[src/rtl/riscv_arb_pkg.sv]
// rtl/riscv_arb_pkg.sv - shared types and defaults for the instruction/data memory arbiter
package riscv_arb_pkg;

    typedef enum logic {
        OWN_INSTR = 1'b0,
        OWN_DATA  = 1'b1
    } arb_owner_e;

    // Fetches always read a full word
    localparam logic [3:0] FETCH_BE = 4'hF;

    localparam int MAX_OUTST_DEF    = 2;
    localparam int STARVE_LIMIT_DEF = 4;

endpackage

[src/rtl/riscv_arb_owner_fifo.sv]
// rtl/riscv_arb_owner_fifo.sv - in-order FIFO of owner IDs for granted-but-unanswered transactions
module riscv_arb_owner_fifo
    import riscv_arb_pkg::*;
#(
    parameter int DEPTH = MAX_OUTST_DEF
) (
    input  logic       clk,
    input  logic       rst,
    input  logic       push,
    input  arb_owner_e push_owner,
    input  logic       pop,
    output logic       full,
    output logic       empty,
    output arb_owner_e head
);

    localparam int PW = (DEPTH > 1) ? $clog2(DEPTH) : 1;
    localparam int CW = $clog2(DEPTH + 1);
    localparam logic [PW-1:0] LAST_PTR = PW'(DEPTH - 1);
    localparam logic [CW-1:0] FULL_CNT = CW'(DEPTH);

    arb_owner_e        slots [DEPTH];
    logic [PW-1:0]     wr_ptr;
    logic [PW-1:0]     rd_ptr;
    logic [CW-1:0]     count;
    logic              do_push;
    logic              do_pop;

    assign full    = (count == FULL_CNT);
    assign empty   = (count == '0);
    assign do_push = push & ~full;
    assign do_pop  = pop & ~empty;
    assign head    = slots[rd_ptr];

    // Owner storage; contents are don't-care while the slot is unoccupied
    always_ff @(posedge clk) begin
        if (do_push) begin
            slots[wr_ptr] <= push_owner;
        end
    end

    // Pointers wrap modulo DEPTH; simultaneous push and pop leaves occupancy unchanged
    always_ff @(posedge clk) begin
        if (rst) begin
            wr_ptr <= '0;
            rd_ptr <= '0;
            count  <= '0;
        end else begin
            if (do_push) begin
                wr_ptr <= (wr_ptr == LAST_PTR) ? '0 : wr_ptr + 1'b1;
            end
            if (do_pop) begin
                rd_ptr <= (rd_ptr == LAST_PTR) ? '0 : rd_ptr + 1'b1;
            end
            case ({do_push, do_pop})
                2'b10:   count <= count + 1'b1;
                2'b01:   count <= count - 1'b1;
                default: count <= count;
            endcase
        end
    end

endmodule

[src/rtl/riscv_mem_arbiter.sv]
// rtl/riscv_mem_arbiter.sv - fetch/data arbiter onto one memory port; RISCV_ARB_ROUND_ROBIN_EN selects round-robin policy
module riscv_mem_arbiter
    import riscv_arb_pkg::*;
#(
    parameter int MAX_OUTST    = MAX_OUTST_DEF,
    parameter int STARVE_LIMIT = STARVE_LIMIT_DEF
) (
    input  logic        clk,
    input  logic        rst,
    input  logic        i_instr_req,
    input  logic [31:0] i_instr_addr,
    output logic        o_instr_gnt,
    output logic        o_instr_rvalid,
    output logic [31:0] o_instr_rdata,
    input  logic        i_data_req,
    input  logic        i_data_we,
    input  logic [3:0]  i_data_be,
    input  logic [31:0] i_data_addr,
    input  logic [31:0] i_data_wdata,
    output logic        o_data_gnt,
    output logic        o_data_rvalid,
    output logic [31:0] o_data_rdata,
    output logic        o_mem_req,
    output logic        o_mem_we,
    output logic [3:0]  o_mem_be,
    output logic [31:0] o_mem_addr,
    output logic [31:0] o_mem_wdata,
    input  logic        i_mem_gnt,
    input  logic        i_mem_rvalid,
    input  logic [31:0] i_mem_rdata,
    output logic        o_err
);

    arb_owner_e sel;
    arb_owner_e policy_sel;
    arb_owner_e lock_owner;
    arb_owner_e fifo_head;
    logic       lock_valid;
    logic       sel_req;
    logic       fifo_full;
    logic       fifo_empty;
    logic       mem_gnt_any;
    logic       resp_ok;

`ifdef RISCV_ARB_ROUND_ROBIN_EN
    arb_owner_e last_gnt;

    // Remember who won last so the other side wins the next contested cycle
    always_ff @(posedge clk) begin
        if (rst) begin
            last_gnt <= OWN_DATA;
        end else if (o_instr_gnt) begin
            last_gnt <= OWN_INSTR;
        end else if (o_data_gnt) begin
            last_gnt <= OWN_DATA;
        end
    end

    // Alternate on contention, otherwise serve whoever is asking
    always_comb begin
        policy_sel = OWN_INSTR;
        if (i_instr_req && i_data_req) begin
            policy_sel = (last_gnt == OWN_DATA) ? OWN_INSTR : OWN_DATA;
        end else if (i_data_req) begin
            policy_sel = OWN_DATA;
        end
    end
`else
    localparam int SW = $clog2(STARVE_LIMIT + 1);
    localparam logic [SW-1:0] STARVE_MAX = SW'(STARVE_LIMIT);

    logic [SW-1:0] starve_cnt;
    logic          fetch_starved;

    assign fetch_starved = (starve_cnt == STARVE_MAX);

    // Count cycles a waiting fetch loses to data; saturate at the limit
    always_ff @(posedge clk) begin
        if (rst || !i_instr_req || o_instr_gnt) begin
            starve_cnt <= '0;
        end else if (o_data_gnt && !fetch_starved) begin
            starve_cnt <= starve_cnt + 1'b1;
        end
    end

    // Data has priority unless a fetch has been starved long enough
    always_comb begin
        policy_sel = OWN_INSTR;
        if (fetch_starved && i_instr_req) begin
            policy_sel = OWN_INSTR;
        end else if (i_data_req) begin
            policy_sel = OWN_DATA;
        end
    end
`endif

    // An outstanding ungranted request keeps its owner until accepted
    always_comb begin
        sel = policy_sel;
        if (lock_valid) begin
            sel = lock_owner;
        end
    end

    assign sel_req     = (sel == OWN_DATA) ? i_data_req : i_instr_req;
    assign o_mem_req   = sel_req & ~fifo_full;
    assign mem_gnt_any = o_mem_req & i_mem_gnt;
    assign o_instr_gnt = mem_gnt_any & (sel == OWN_INSTR);
    assign o_data_gnt  = mem_gnt_any & (sel == OWN_DATA);

    assign o_mem_we    = (sel == OWN_DATA) ? i_data_we    : 1'b0;
    assign o_mem_be    = (sel == OWN_DATA) ? i_data_be    : FETCH_BE;
    assign o_mem_addr  = (sel == OWN_DATA) ? i_data_addr  : i_instr_addr;
    assign o_mem_wdata = (sel == OWN_DATA) ? i_data_wdata : 32'h0;

    // Hold the selection while a presented request waits for the downstream grant
    always_ff @(posedge clk) begin
        if (rst) begin
            lock_valid <= 1'b0;
            lock_owner <= OWN_DATA;
        end else if (o_mem_req && !i_mem_gnt) begin
            lock_valid <= 1'b1;
            lock_owner <= sel;
        end else begin
            lock_valid <= 1'b0;
        end
    end

    riscv_arb_owner_fifo #(
        .DEPTH (MAX_OUTST)
    ) u_owner_fifo (
        .clk        (clk),
        .rst        (rst),
        .push       (mem_gnt_any),
        .push_owner (sel),
        .pop        (i_mem_rvalid),
        .full       (fifo_full),
        .empty      (fifo_empty),
        .head       (fifo_head)
    );

    assign resp_ok        = i_mem_rvalid & ~fifo_empty;
    assign o_instr_rvalid = resp_ok & (fifo_head == OWN_INSTR);
    assign o_data_rvalid  = resp_ok & (fifo_head == OWN_DATA);
    assign o_instr_rdata  = i_mem_rdata;
    assign o_data_rdata   = i_mem_rdata;

    // A response with nothing outstanding is a protocol violation; sticky until reset
    always_ff @(posedge clk) begin
        if (rst) begin
            o_err <= 1'b0;
        end else if (i_mem_rvalid && fifo_empty) begin
            o_err <= 1'b1;
        end
    end

endmodule

[config.mk]
export PLATFORM = ihp-sg13g2
export DESIGN_NAME = riscv_mem_arbiter
export DESIGN_NICKNAME = d
export VERILOG_FILES = /design/src/rtl/riscv_arb_pkg.sv /design/src/rtl/riscv_arb_owner_fifo.sv /design/src/rtl/riscv_mem_arbiter.sv
export SDC_FILE = /design/constraint.sdc
export NUM_CORES = 1
export LEC_CHECK = 0
export BUFFER_PORTS_ARGS = -buffer_cell sg13g2_buf_2
export CAP_MARGIN = 30
export CELL_PAD_IN_SITES_DETAIL_PLACEMENT = 1
export CELL_PAD_IN_SITES_GLOBAL_PLACEMENT = 1
export CORE_UTILIZATION = 19
export CTS_CLUSTER_DIAMETER = 200
export DETAILED_ROUTE_END_ITERATION = 8
export PLACE_DENSITY = 0.89
export SLEW_MARGIN = 20
export SYNTH_ARGS = -nofsm -noshare
export SYNTH_HDL_FRONTEND = slang
export SYNTH_HIERARCHICAL = 1
export SYNTH_SLANG_ARGS = --single-unit
[constraint.sdc]
create_clock -name clk -period 1.5 [get_ports clk]
set_input_delay 0.075 -clock clk [delete_from_list [all_inputs] [get_ports clk]]
set_output_delay 0.075 -clock clk [all_outputs]
set_load 0.02 [all_outputs]
==> summary.txt, run 1 <==
STA
  • Final setup viols: 0
  • Fin crit period: ~1.4 ns
  • Tightest Pin Transition: 0.160 ns
  • Clk_skew: 0.00140 ns
  • Period utilisation layout: 93.9%
  • Setup TNS: 0 ns
  • Max-fanout violation count: 0
  • Max-slew violation count: 0
  • Fmax: around 710 MHz
  • Slew headroom: a little over nine tenths
  • Endpoints failing hold: 0
  • WHS: approximately 0.052 ns

Logic synthesis
  • Sequential-to-total area share from yosys stat: around 23%
  • Post-synth top area cell: mux2_1
  • Synth Instances: about 230
  • Synth top area share: 23.7%
  • Syn. warnings: 4
  • Mean Syn Cell Area: between 10 and 15 um^2
  • Synth Cell Area: roughly 2800 um^2
  • Library cells used by synthesis: 22
  • Top cells by area, synth: mux2_1 (24%), dfrbpq_1 (23%), buf_1 (16%), and2_1 (11%), nand2b_1 (3.8%)
  • Seq cells post-synth: 13

Die
  • Die H: about 160 um
  • Die W: roughly 160 um
  • Die ar.: between 20000 and 25000 um^2
  • FP Rows: 31
  • Core Region: between 10000 and 15000 um^2
  • Tap Count: 0
  • I/O pins: 278
  • Initial cell density of the core: roughly a fifth

Placed design
  • Detail Placement HPWL: around 9600 um
  • Port bufs: 181
  • Inst Count DP: around 360
  • Global placer's final weighted congestion: about 0.64

Setup path
  • Crit start category: flip-flop
  • CP Capture Type: output pin
  • CP Data Required Time: roughly 1.4 ns
  • Critical R2R Capture: u_owner_fifo/count[0]
  • Critical setup path kind: reg2out
  • FF-to-FF setup slack: 0.17 ns
  • Worst reg2reg startpoint: starve_cnt[1]
  • CP Max Fanout: 5
  • Worst EP arrival: ~1.3 ns
  • Cells on worst reg2reg path: 9

CTS
  • Buffer depth of the longest clock path: 2
  • Worst-Skew Late Latency: between 0.15 and 0.2 ns
  • CTS Buf Count: 3
  • CTS tree: done
  • Clock sink total: 13
  • Root Buffer: buf_4
  • H-tree depth: 1
  • Clock transition at the registers of the reported paths: approximately 0.05 ns

Hold path
  • Hold EP: u_owner_fifo/count[1]
  • Hold crit path type: in2reg
  • Cells on Worst Hold Path: 2
  • Worst hold start: rst

Global routing
  • Initial antenna violation count: 0
  • GR Overflow Total: 0
  • Global-route usage over all layers: 5.18%
  • Largest net degree at the start of global routing: 9
  • Vias in the first global route: ~1900
  • First-pass GRT wire length: about 14000 um

Power
  • Worst vdd ir: ~1900 uV
  • Internal: 892 uW
  • Comb power frac: a little under half
  • Leakage: 613 nW
  • PwrDens: just over 300 nW/um^2
  • Sw Ratio: 30.0%
  • Switch Pwr: about 380 uW
  • Sequential power share: 41.5%
  • Clk pwr share: roughly an eighth

Drt
  • Antenna Nets Post-Route: 0
  • Average wire per standard cell: roughly 28 um
  • Metal2 WL: between 5000 and 6000 um
  • WL Metal3: roughly 4800 um
  • DRT iter0 DRCs: 42
  • Vias after detailed routing: ~1800
  • DRC: 0
  • Vias per inst: between 4 and 5
  • Final wirelength: around 11000 um
  • DR WL Metal4: roughly 65 um
  • Drt pass-1 iters: 4

Layout
  • Footprint of the multi-input gates: approximately 1600 um^2
  • P&R area growth vs syn: 47.7%
  • Nets: 510
  • Post-Layout Cell Count: 370
  • ANT cells: 0
  • Reg area: around 640 um^2
  • Share of cells above drive strength 1: 52.7%
  • Fill cells: 1125

Outcome
  • Status: finished, final reports clean

Job
  • Maxcap violations: 0
cells in the mapped netlist, drive strengths merged:
library cell / number
nand3: 3
and2: 35
tiehi: 2
buf: 72
dfrbpq: 13
a21oi: 9
inv: 6
a21o: 1
mux2: 37
or3: 1
nor2: 9
nor2b: 3
xor2: 1
nor3: 8
nand2b: 13
nand2: 6
o21ai: 7
nand3b: 3
flip-flops by register name (all words and copies together), names as in the netlist, named ones only:
signal	cells
lock_valid	1
u_owner_fifo/count	2
u_owner_fifo/wr_ptr	1
u_owner_fifo/rd_ptr	1
u_owner_fifo/slots	2
o_err	1
starve_cnt	3
lock_owner	1
kinds of logic (layout without fill, tap and decap cells):
logic type             Yosys count  count (layout)  share of synthesized area, %
flip-flops                      13              13                          22.5
other                            2              13                         0.513
multiplexers                    37              37                          23.7
AO/OA/AOI/OAI                   17              17                          5.58
XOR/XNOR                         1               1                         0.513
AND/OR/NAND/NOR                 81              81                          25.8
buffers and inverters           78             208                          21.3
worst max-delay path by stage:
stage                                from                    end
floorplan           u_owner_fifo/count[0]  u_owner_fifo/slots[0]
global placement    u_owner_fifo/count[0]  u_owner_fifo/count[1]
detailed placement  u_owner_fifo/count[0]  u_owner_fifo/count[1]
CTS                         starve_cnt[1]        o_mem_wdata[10]
global route                starve_cnt[1]         o_mem_addr[16]
finish                      starve_cnt[1]         o_mem_addr[14]
critical path: stages (launching register included):
cell and delay [ns]:
dfrbpq_1 0.21, nand2b_1 0.11, o21ai_1 0.14, nand2_2 0.12
buf_1 0.15, buf_1 0.16, mux2_1 0.17, buf_2 0.10
placed cells by master (no fill, tap or decap):
cell and instances:
nand2_2 1, buf_4 4, mux2_1 37, nand2b_1 12, buf_1 9, nor3_1 8
dfrbpq_1 13, nand3b_1 3, inv_1 7, buf_2 188, nor2_2 1, nor2b_1 3
nand2_1 5, and2_1 35, a21o_1 1, tiehi 13, o21ai_1 7, nor2_1 8
or3_1 1, nand2b_2 1, a21oi_1 9, nand3_1 3, xor2_1 1
metal layers:
metal   GRT usage [%]  share of wire, %  vias up
Metal3           8.22                46       18
Metal4          0.111              0.62        0
Metal5              0                 0        -
Metal2           12.9                54      790
Metal1              -                 -      961
power groups by stage:
stage	clock, mW	combinational (mW)	sequential, mW
2_1_floorplan	0	0.416	0.532
4_1_cts	0.158	0.589	0.530
5_1_grt	0.175	0.637	0.533
6_report	0.153	0.593	0.529
3_5_place_dp	0	0.585	0.536
3_3_place_gp	0	0.570	0.535
what timing repair did:
action	CTS	global route
setup endpoints to repair	30	52
gates resized for setup	3	7
pin swaps	0	2
hold buffers	0	0
setup buffers	0	3
cell type report:
class	instances	share of cell area, %
clock buffer	3	1.04
clock inverter	1	0.130
inverter	6	0.782
multi-input combinational	136	37.8
sequential	13	15.2
tie	13	2.26
timing repair buffer	198	42.7
metrics by stage:
step,area [um^2],setup WS [ns],total power [mW],utilization [%]
after floorplan,2910,0.279,0.949,-
after global placement,4080,0.216,1.10,28.7
after detailed placement,4080,0.129,1.12,28.7
after CTS,4140,0.00384,1.28,29.1
after global routing,4180,-0.0149,1.35,29.4
final,4180,0.0918,1.27,29.4
No activity file was read; power rests on OpenSTA's default activity.
==> run 2: changes to the inputs <==
--- a/config.mk
+++ b/config.mk
@@ -9,12 +9,12 @@
 export CAP_MARGIN = 30
 export CELL_PAD_IN_SITES_DETAIL_PLACEMENT = 1
 export CELL_PAD_IN_SITES_GLOBAL_PLACEMENT = 1
+export CORE_MARGIN = 20
 export CORE_UTILIZATION = 19
 export CTS_CLUSTER_DIAMETER = 200
 export DETAILED_ROUTE_END_ITERATION = 8
-export PLACE_DENSITY = 0.89
+export PLACE_DENSITY = 0.91
 export SLEW_MARGIN = 20
 export SYNTH_ARGS = -nofsm -noshare
 export SYNTH_HDL_FRONTEND = slang
-export SYNTH_HIERARCHICAL = 1
 export SYNTH_SLANG_ARGS = --single-unit
==> summary.txt, run 2 <==
Logic synthesis
  • Post-synth top area cell: dfrbpq_1 (was mux2_1)
  • Synth top area share: 23.3% (was 23.7%)
  • Mean Syn Cell Area: 12.3 um^2 (was 12.4 um^2)
  • Compound-Gate Fraction of Synth Area: 5.50% (was 5.58%)
  • Multiplexer share of the synthesized area: 23.2% (was 23.7%)
  • Simple-gate share of the synthesized area: 24.6% (was 25.8%)
  • Area share of xor/xnor cells in the synthesized design: 1.59% (was 0.513%)
  • Seq cells post-synth: 13 (unchanged)
  • Top cells by area, synth: dfrbpq_1 (23%), mux2_1 (23%), buf_1 (17%), and2_1 (12%), nor2_1 (3.4%) (was mux2_1 (24%), dfrbpq_1 (23%), buf_1 (16%), and2_1 (11%), nand2b_1 (3.8%))
  • Largest family of logic cells by synthesized area: simple AND/OR/NAND/NOR gates (unchanged)
  • Library cells used by synthesis: 25 (was 22)
  • Synth Instances: 223 (was 229)
  • Syn. warnings: 1 (was 4)
  • Synth Cell Area: 2740 um^2 (was 2830 um^2)
  • Most instantiated library cell after synthesis: buf_1 (unchanged)
  • Sequential-to-total area share from yosys stat: 23.3% (was 22.5%)
  • Synth Flop Type: dfrbpq_1 (unchanged)
  • Synth cell count leaders: buf_1 (65), and2_1 (35), mux2_1 (35) (was buf_1 (64), mux2_1 (37), and2_1 (35))

Layout
  • Reg with most FFs: starve_cnt (unchanged)
  • Most common cell after layout, fill and taps aside: buf_2 (unchanged)
  • ANT cells: 0 (unchanged)
  • Nets: 505 (was 510)
  • Fill cells: 1096 (was 1125)
  • Max reg flops: 3 (unchanged)
  • Reg area: 637 um^2 (unchanged)
  • Largest regs: starve_cnt x3, u_owner_fifo.count x2, u_owner_fifo.slots x2 (was starve_cnt x3, u_owner_fifo/count x2, u_owner_fifo/slots x2)
  • P&R area growth vs syn: 51.1% (was 47.7%)
  • Share of cells above drive strength 1: 52.3% (was 52.7%)
  • Post-Layout Cell Count: 365 (was 370)
  • Footprint of the multi-input gates: 1500 um^2 (was 1580 um^2)
  • Commonest non-fill, non-tap cells in the layout: buf_2 (183), and2_1 (35), mux2_1 (35), buf_1 (14) (was buf_2 (188), mux2_1 (37), and2_1 (35), dfrbpq_1 (13), tiehi (13))

Job
  • Maxcap violations: 0 (unchanged)

Power
  • Leakage: 603 nW (was 613 nW)
  • Worst vdd ir: 2230 uV (was 1890 uV)
  • Total Power: 1.30 mW (was 1.27 mW)
  • PwrDens: 314 nW/um^2 (was 305 nW/um^2)

Drt
  • WL Metal3: 4200 um (was 4810 um)
  • DRT iter0 DRCs: 84 (was 42)
  • Vias per inst: 4.82 (was 4.78)
  • Metal2 WL: 7130 um (was 5640 um)
  • DRC: 0 (unchanged)
  • Final wirelength: 11300 um (was 10500 um)
  • Antenna Nets Post-Route: 0 (unchanged)
  • DR WL Metal4: 5 um (was 65 um)
  • DR top layer: Metal4 (unchanged)
  • Vias after detailed routing: 1759 (was 1769)
  • Drt pass-1 iters: 4 (unchanged)
  • Average wire per standard cell: 31.1 um (was 28.4 um)

Die
  • Die ar.: 25600 um^2 (was 24700 um^2)
  • Tap Count: 0 (unchanged)
  • I/O pins: 278 (unchanged)
  • Die W: 160 um (was 157 um)
  • FP Rows: 31 (unchanged)
  • Core Region: 14000 um^2 (was 14200 um^2)
  • Die H: 160 um (was 157 um)
  • Initial cell density of the core: 19.5% (was 19.9%)

STA
  • Fmax: 725 MHz (was 710 MHz)
  • Clk_skew: 0.00154 ns (was 0.00140 ns)
  • WHS: 0.0250 ns (was 0.0515 ns)
  • Period utilisation layout: 91.9% (was 93.9%)
  • Slew headroom: 87.9% (was 93.6%)
  • Final setup margin: 0.121 ns (was 0.0918 ns)
  • Endpoints failing hold: 0 (unchanged)
  • Setup TNS: 0 ns (unchanged)
  • Max-fanout violation count: 0 (unchanged)
  • Max-slew violation count: 0 (unchanged)
  • Final setup viols: 0 (unchanged)
  • Tightest Pin Transition: 0.302 ns (was 0.160 ns)
  • Fin crit period: 1.38 ns (was 1.41 ns)

Setup path
  • CP Max Fanout: 8 (was 5)
  • Critical setup path kind: reg2out (unchanged)
  • Slowest stage cell, crit path: dfrbpq_1 (unchanged)
  • CP bufs+invs: 4 (was 3)
  • CP Data Required Time: 1.42 ns (about the same)
  • Worst EP arrival: 1.30 ns (was 1.33 ns)
  • CP max stage delay: 0.21 ns (about the same)
  • FF-to-FF setup slack: 0.26 ns (was 0.17 ns)
  • Cell family with most CP delay: buffers and inverters (unchanged)
  • CP Cell Sequence: nand2b_1 -> o21ai_1 -> nand2_2 -> buf_4 -> buf_4 -> buf_1 -> and2_1 -> buf_2 (was nand2b_1 -> o21ai_1 -> nand2_2 -> buf_1 -> buf_1 -> mux2_1 -> buf_2)
  • CP Capture Type: output pin (unchanged)
  • CP dominant cell by count: buf_4 (was buf_1)
  • Crit start category: flip-flop (unchanged)

CTS
  • Clock sink total: 13 (unchanged)
  • Buffer depth of the longest clock path: 2 (unchanged)
  • Clock transition at the registers of the reported paths: 0.05 ns (about the same)
  • CTS Buf Count: 3 (unchanged)
  • Root Buffer: buf_4 (unchanged)
  • Worst-Skew Late Latency: 0.17 ns (was 0.18 ns)
  • H-tree depth: 1 (unchanged)
  • CTS tree: done (unchanged)

Placed design
  • Detail Placement HPWL: 10400 um (was 9590 um)
  • Port bufs: 181 (unchanged)
  • Global placer's final weighted congestion: 0.604 (was 0.642)
  • Place WS: 0.215 ns (was 0.129 ns)
  • Inst Count DP: 357 (was 363)

Global routing
  • First-pass GRT wire length: 15900 um (was 14400 um)
  • Largest net degree at the start of global routing: 9 (unchanged)
  • Initial antenna violation count: 0 (unchanged)
  • Global-route usage over all layers: 5.58% (was 5.18%)
  • Vias in the first global route: 1897 (was 1921)
  • GR Overflow Total: 0 (unchanged)

Hold path
  • Hold crit path type: in2reg (unchanged)

Outcome
  • Status: finished, final reports clean (unchanged)
==> run 2: worst register-to-register path, delay by kind of cell (launching register included) <==
kind	cells	stage delay (ns)
flip-flops	1	0.23
AO/OA/AOI/OAI	1	0.15
multiplexers	1	0.18
AND/OR/NAND/NOR	3	0.58
==> run 2: logic make-up (layout without fill, tap and decap cells) <==
family / Yosys count / after routing
buffers and inverters: 79 / 209
and+or+nand+nor: 76 / 76
muxes: 35 / 35
AOI/OAI and AO/OA: 16 / 16
DFF: 13 / 13
xor gates and xnor gates: 3 / 3
other: 1 / 13
==> run 2: through the flow <==
step / area (um^2) / utilization, %
2_1_floorplan: 2820 / -
3_3_place_gp: 4060 / 29.0
4_1_cts: 4100 / 29.3
3_5_place_dp: 4060 / 29.0
6_report: 4130 / 29.5
5_1_grt: 4130 / 29.5
==> run 2: metal layers <==
metal | vias to the layer above | global-route usage, %
Metal1 | 938 | -
Metal2 | 817 | 15.9
Metal3 | 4 | 7.39
Metal4 | 0 | 0.0706
Metal5 | - | 0
==> run 2: worst paths after layout <==
kind                          from  cells past startpoint                    end
max                  starve_cnt[1]                      8        o_mem_wdata[26]
min reg2reg                  o_err                      2                  o_err
max reg2reg  u_owner_fifo.count[1]                      5  u_owner_fifo.slots[0]
min                            rst                      2             lock_valid
==> run 2: final cells by class <==
type                    count  area share (%)
clock buffers               3            1.05
flip-flops and latches     13            15.4
tie cells                  13            2.28
inverters                   4           0.527
multi-input cells         130            36.3
repair buffers            201            44.2
clock inverters             1           0.132
==> run 2: report_power, final <==
part | switching [mW] | internal (mW) | total, mW
sequential | 0.0166 | 0.516 | 0.533
combinational | 0.297 | 0.313 | 0.610
clock | 0.0774 | 0.0759 | 0.154
total | 0.391 | 0.905 | 1.30
==> run 2: what timing repair did <==
action                     in CTS  in global routing
resized for setup               0                  0
hold buffers                    0                  0
setup endpoints to repair       0                 60
setup buffers                   0                  4
==> run 3: changes to the inputs <==
--- a/config.mk
+++ b/config.mk
@@ -9,6 +9,7 @@
 export CAP_MARGIN = 30
 export CELL_PAD_IN_SITES_DETAIL_PLACEMENT = 1
 export CELL_PAD_IN_SITES_GLOBAL_PLACEMENT = 1
+export CORE_ASPECT_RATIO = 1.5
 export CORE_MARGIN = 20
 export CORE_UTILIZATION = 19
 export CTS_CLUSTER_DIAMETER = 200
==> summary.txt, run 3 (synthesis gave the netlist of run 2 again) <==
CTS
  • Clock transition at the registers of the reported paths: 0.03 ns (was 0.05 ns)
  • Setup Buffers After CTS: 0 (unchanged)
  • Hold Buf Count CTS: 0 (unchanged)
  • H-tree depth: 1 (unchanged)
  • Worst-Skew Late Latency: 0.13 ns (was 0.17 ns)
  • CTS tree: done (unchanged)
  • Clock sink total: 13 (unchanged)
  • Buffer depth of the longest clock path: 2 (unchanged)
  • Root Buffer: buf_8 (was buf_4)
  • Post-CTS Resized: 0 (unchanged)
  • CTS Buf Count: 3 (unchanged)

Layout
  • Final instance area: 4170 um^2 (was 4130 um^2)
  • Largest regs: starve_cnt x3, u_owner_fifo.count x2, u_owner_fifo.slots x2 (unchanged)
  • P&R area growth vs syn: 52.5% (was 51.1%)
  • Share of cells above drive strength 1: 51.9% (was 52.3%)
  • ANT cells: 0 (unchanged)
  • Nets: 508 (was 505)
  • Post-Layout Cell Count: 368 (was 365)
  • Max reg flops: 3 (unchanged)
  • Fill cells: 1098 (was 1096)
  • Commonest non-fill, non-tap cells in the layout: buf_2 (183), and2_1 (35), mux2_1 (35), buf_1 (17) (was buf_2 (183), and2_1 (35), mux2_1 (35), buf_1 (14))
  • Most common cell after layout, fill and taps aside: buf_2 (unchanged)
  • Reg with most FFs: starve_cnt (unchanged)

Die
  • FP Rows: 38 (was 31)
  • Die ar.: 25800 um^2 (was 25600 um^2)
  • Tap Count: 0 (unchanged)
  • I/O pins: 278 (unchanged)
  • Die H: 187 um (was 160 um)
  • Die W: 138 um (was 160 um)
  • Initial cell density of the core: 19.5% (about the same)
  • Core Region: 14000 um^2 (about the same)

Job
  • Maxcap violations: 0 (unchanged)

Drt
  • Average wire per standard cell: 31.4 um (was 31.1 um)
  • Metal2 WL: 6380 um (was 7130 um)
  • Final wirelength: 11600 um (was 11300 um)
  • DRT iter0 DRCs: 67 (was 84)
  • WL Metal3: 5060 um (was 4200 um)
  • Vias after detailed routing: 1779 (was 1759)
  • DR WL Metal4: 125 um (was 5 um)
  • Vias per inst: 4.83 (was 4.82)
  • Antenna Nets Post-Route: 0 (unchanged)
  • Drt pass-1 iters: 4 (unchanged)
  • DRC: 0 (unchanged)

Setup path
  • Critical setup path kind: reg2out (unchanged)
  • CP Capture Type: output pin (unchanged)
  • CP Max Fanout: 8 (unchanged)
  • Crit start category: flip-flop (unchanged)
  • CP Data Required Time: 1.42 ns (about the same)
  • Worst EP arrival: 1.32 ns (was 1.30 ns)

Hold path
  • Hold crit path type: in2reg (unchanged)

STA
  • Fin crit period: 1.40 ns (was 1.38 ns)
  • Max-slew violation count: 0 (unchanged)
  • WHS: 0.0871 ns (was 0.0250 ns)
  • Tightest Pin Transition: 0.322 ns (was 0.302 ns)
  • Setup TNS: 0 ns (unchanged)
  • Endpoints failing hold: 0 (unchanged)
  • Clk_skew: 0.00160 ns (was 0.00154 ns)
  • Fmax: 717 MHz (was 725 MHz)
  • Slew headroom: 87.1% (was 87.9%)
  • Final setup viols: 0 (unchanged)
  • Max-fanout violation count: 0 (unchanged)
  • Period utilisation layout: 93.0% (was 91.9%)

Outcome
  • Status: finished, final reports clean (unchanged)

Placed design
  • Detail Placement HPWL: 10500 um (was 10400 um)
  • Inst Count DP: 359 (was 357)
  • DP Area: 4050 um^2 (was 4060 um^2)
  • Global placer's final weighted congestion: 0.652 (was 0.604)
  • Port bufs: 181 (unchanged)

Power
  • Worst vdd ir: 2200 uV (was 2230 uV)
  • Leakage: 601 nW (was 603 nW)
  • PwrDens: 333 nW/um^2 (was 314 nW/um^2)

Global routing
  • First-pass GRT wire length: 16100 um (was 15900 um)
  • Vias in the first global route: 1919 (was 1897)
  • Global-route usage over all layers: 5.95% (was 5.58%)
  • Initial antenna violation count: 0 (unchanged)
  • GR Overflow Total: 0 (unchanged)
  • Largest net degree at the start of global routing: 9 (unchanged)
## run 3: cell count changes in the layout (fill, tap and decap cells not counted), sizes merged
| cell | before | now |
|---|---|---|
| buf | 204 | 207 |
## run 3: path summary, 6_finish.rpt
| path | endpoint | cells past startpoint | startpoint | slack, ns |
|---|---|---|---|---|
| min reg2reg | o_err | 2 | o_err | 0.29 |
| max | o_mem_addr[18] | 8 | starve_cnt[1] | 0.10 |
| max reg2reg | starve_cnt[1] | 6 | u_owner_fifo.count[1] | 0.29 |
| min | o_err | 2 | rst | 0.09 |
## run 3: per-stage QoR
stage / utilization, % / setup slack (ns) / power (mW)
2_1_floorplan: - / 0.514 / 0.953
3_3_place_gp: 29.0 / 0.312 / 1.13
3_5_place_dp: 29.0 / 0.217 / 1.15
4_1_cts: 29.5 / 0.0652 / 1.39
5_1_grt: 29.8 / -0.00504 / 1.46
6_report: 29.8 / 0.105 / 1.39
## run 3: report_power, final
group,internal [mW],switching [mW]
combinational,0.313,0.304
sequential,0.519,0.0170
clock,0.150,0.0893
## run 3: routing by layer
| layer | global-route usage, % | vias to the layer above | share of wire [%] |
|---|---|---|---|
| Metal1 | - | 949 | - |
| Metal2 | 15.7 | 791 | 55 |
| Metal3 | 8.87 | 39 | 44 |
| Metal4 | 0.206 | 0 | 1.1 |
| Metal5 | 0 | - | 0 |
## run 3: layout make-up
type | instances | area [um^2] | share of cell area (%)
tie cells | 13 | 94.3 | 2.26
repair buffers | 204 | 1840 | 44.1
multi-input cells | 130 | 1500 | 36.0
inverters | 4 | 21.8 | 0.522
flip-flops and latches | 13 | 637 | 15.3
clock buffers | 3 | 70.8 | 1.70
clock inverters | 1 | 5.44 | 0.130
## run 3: critical path, stage by stage (launching register included)
cell and delay, ns:
dfrbpq_1 0.20, nand2b_1 0.11, o21ai_1 0.18, nand2_2 0.12, buf_4 0.11, buf_4 0.09, buf_2 0.11, mux2_1 0.15
buf_2 0.10
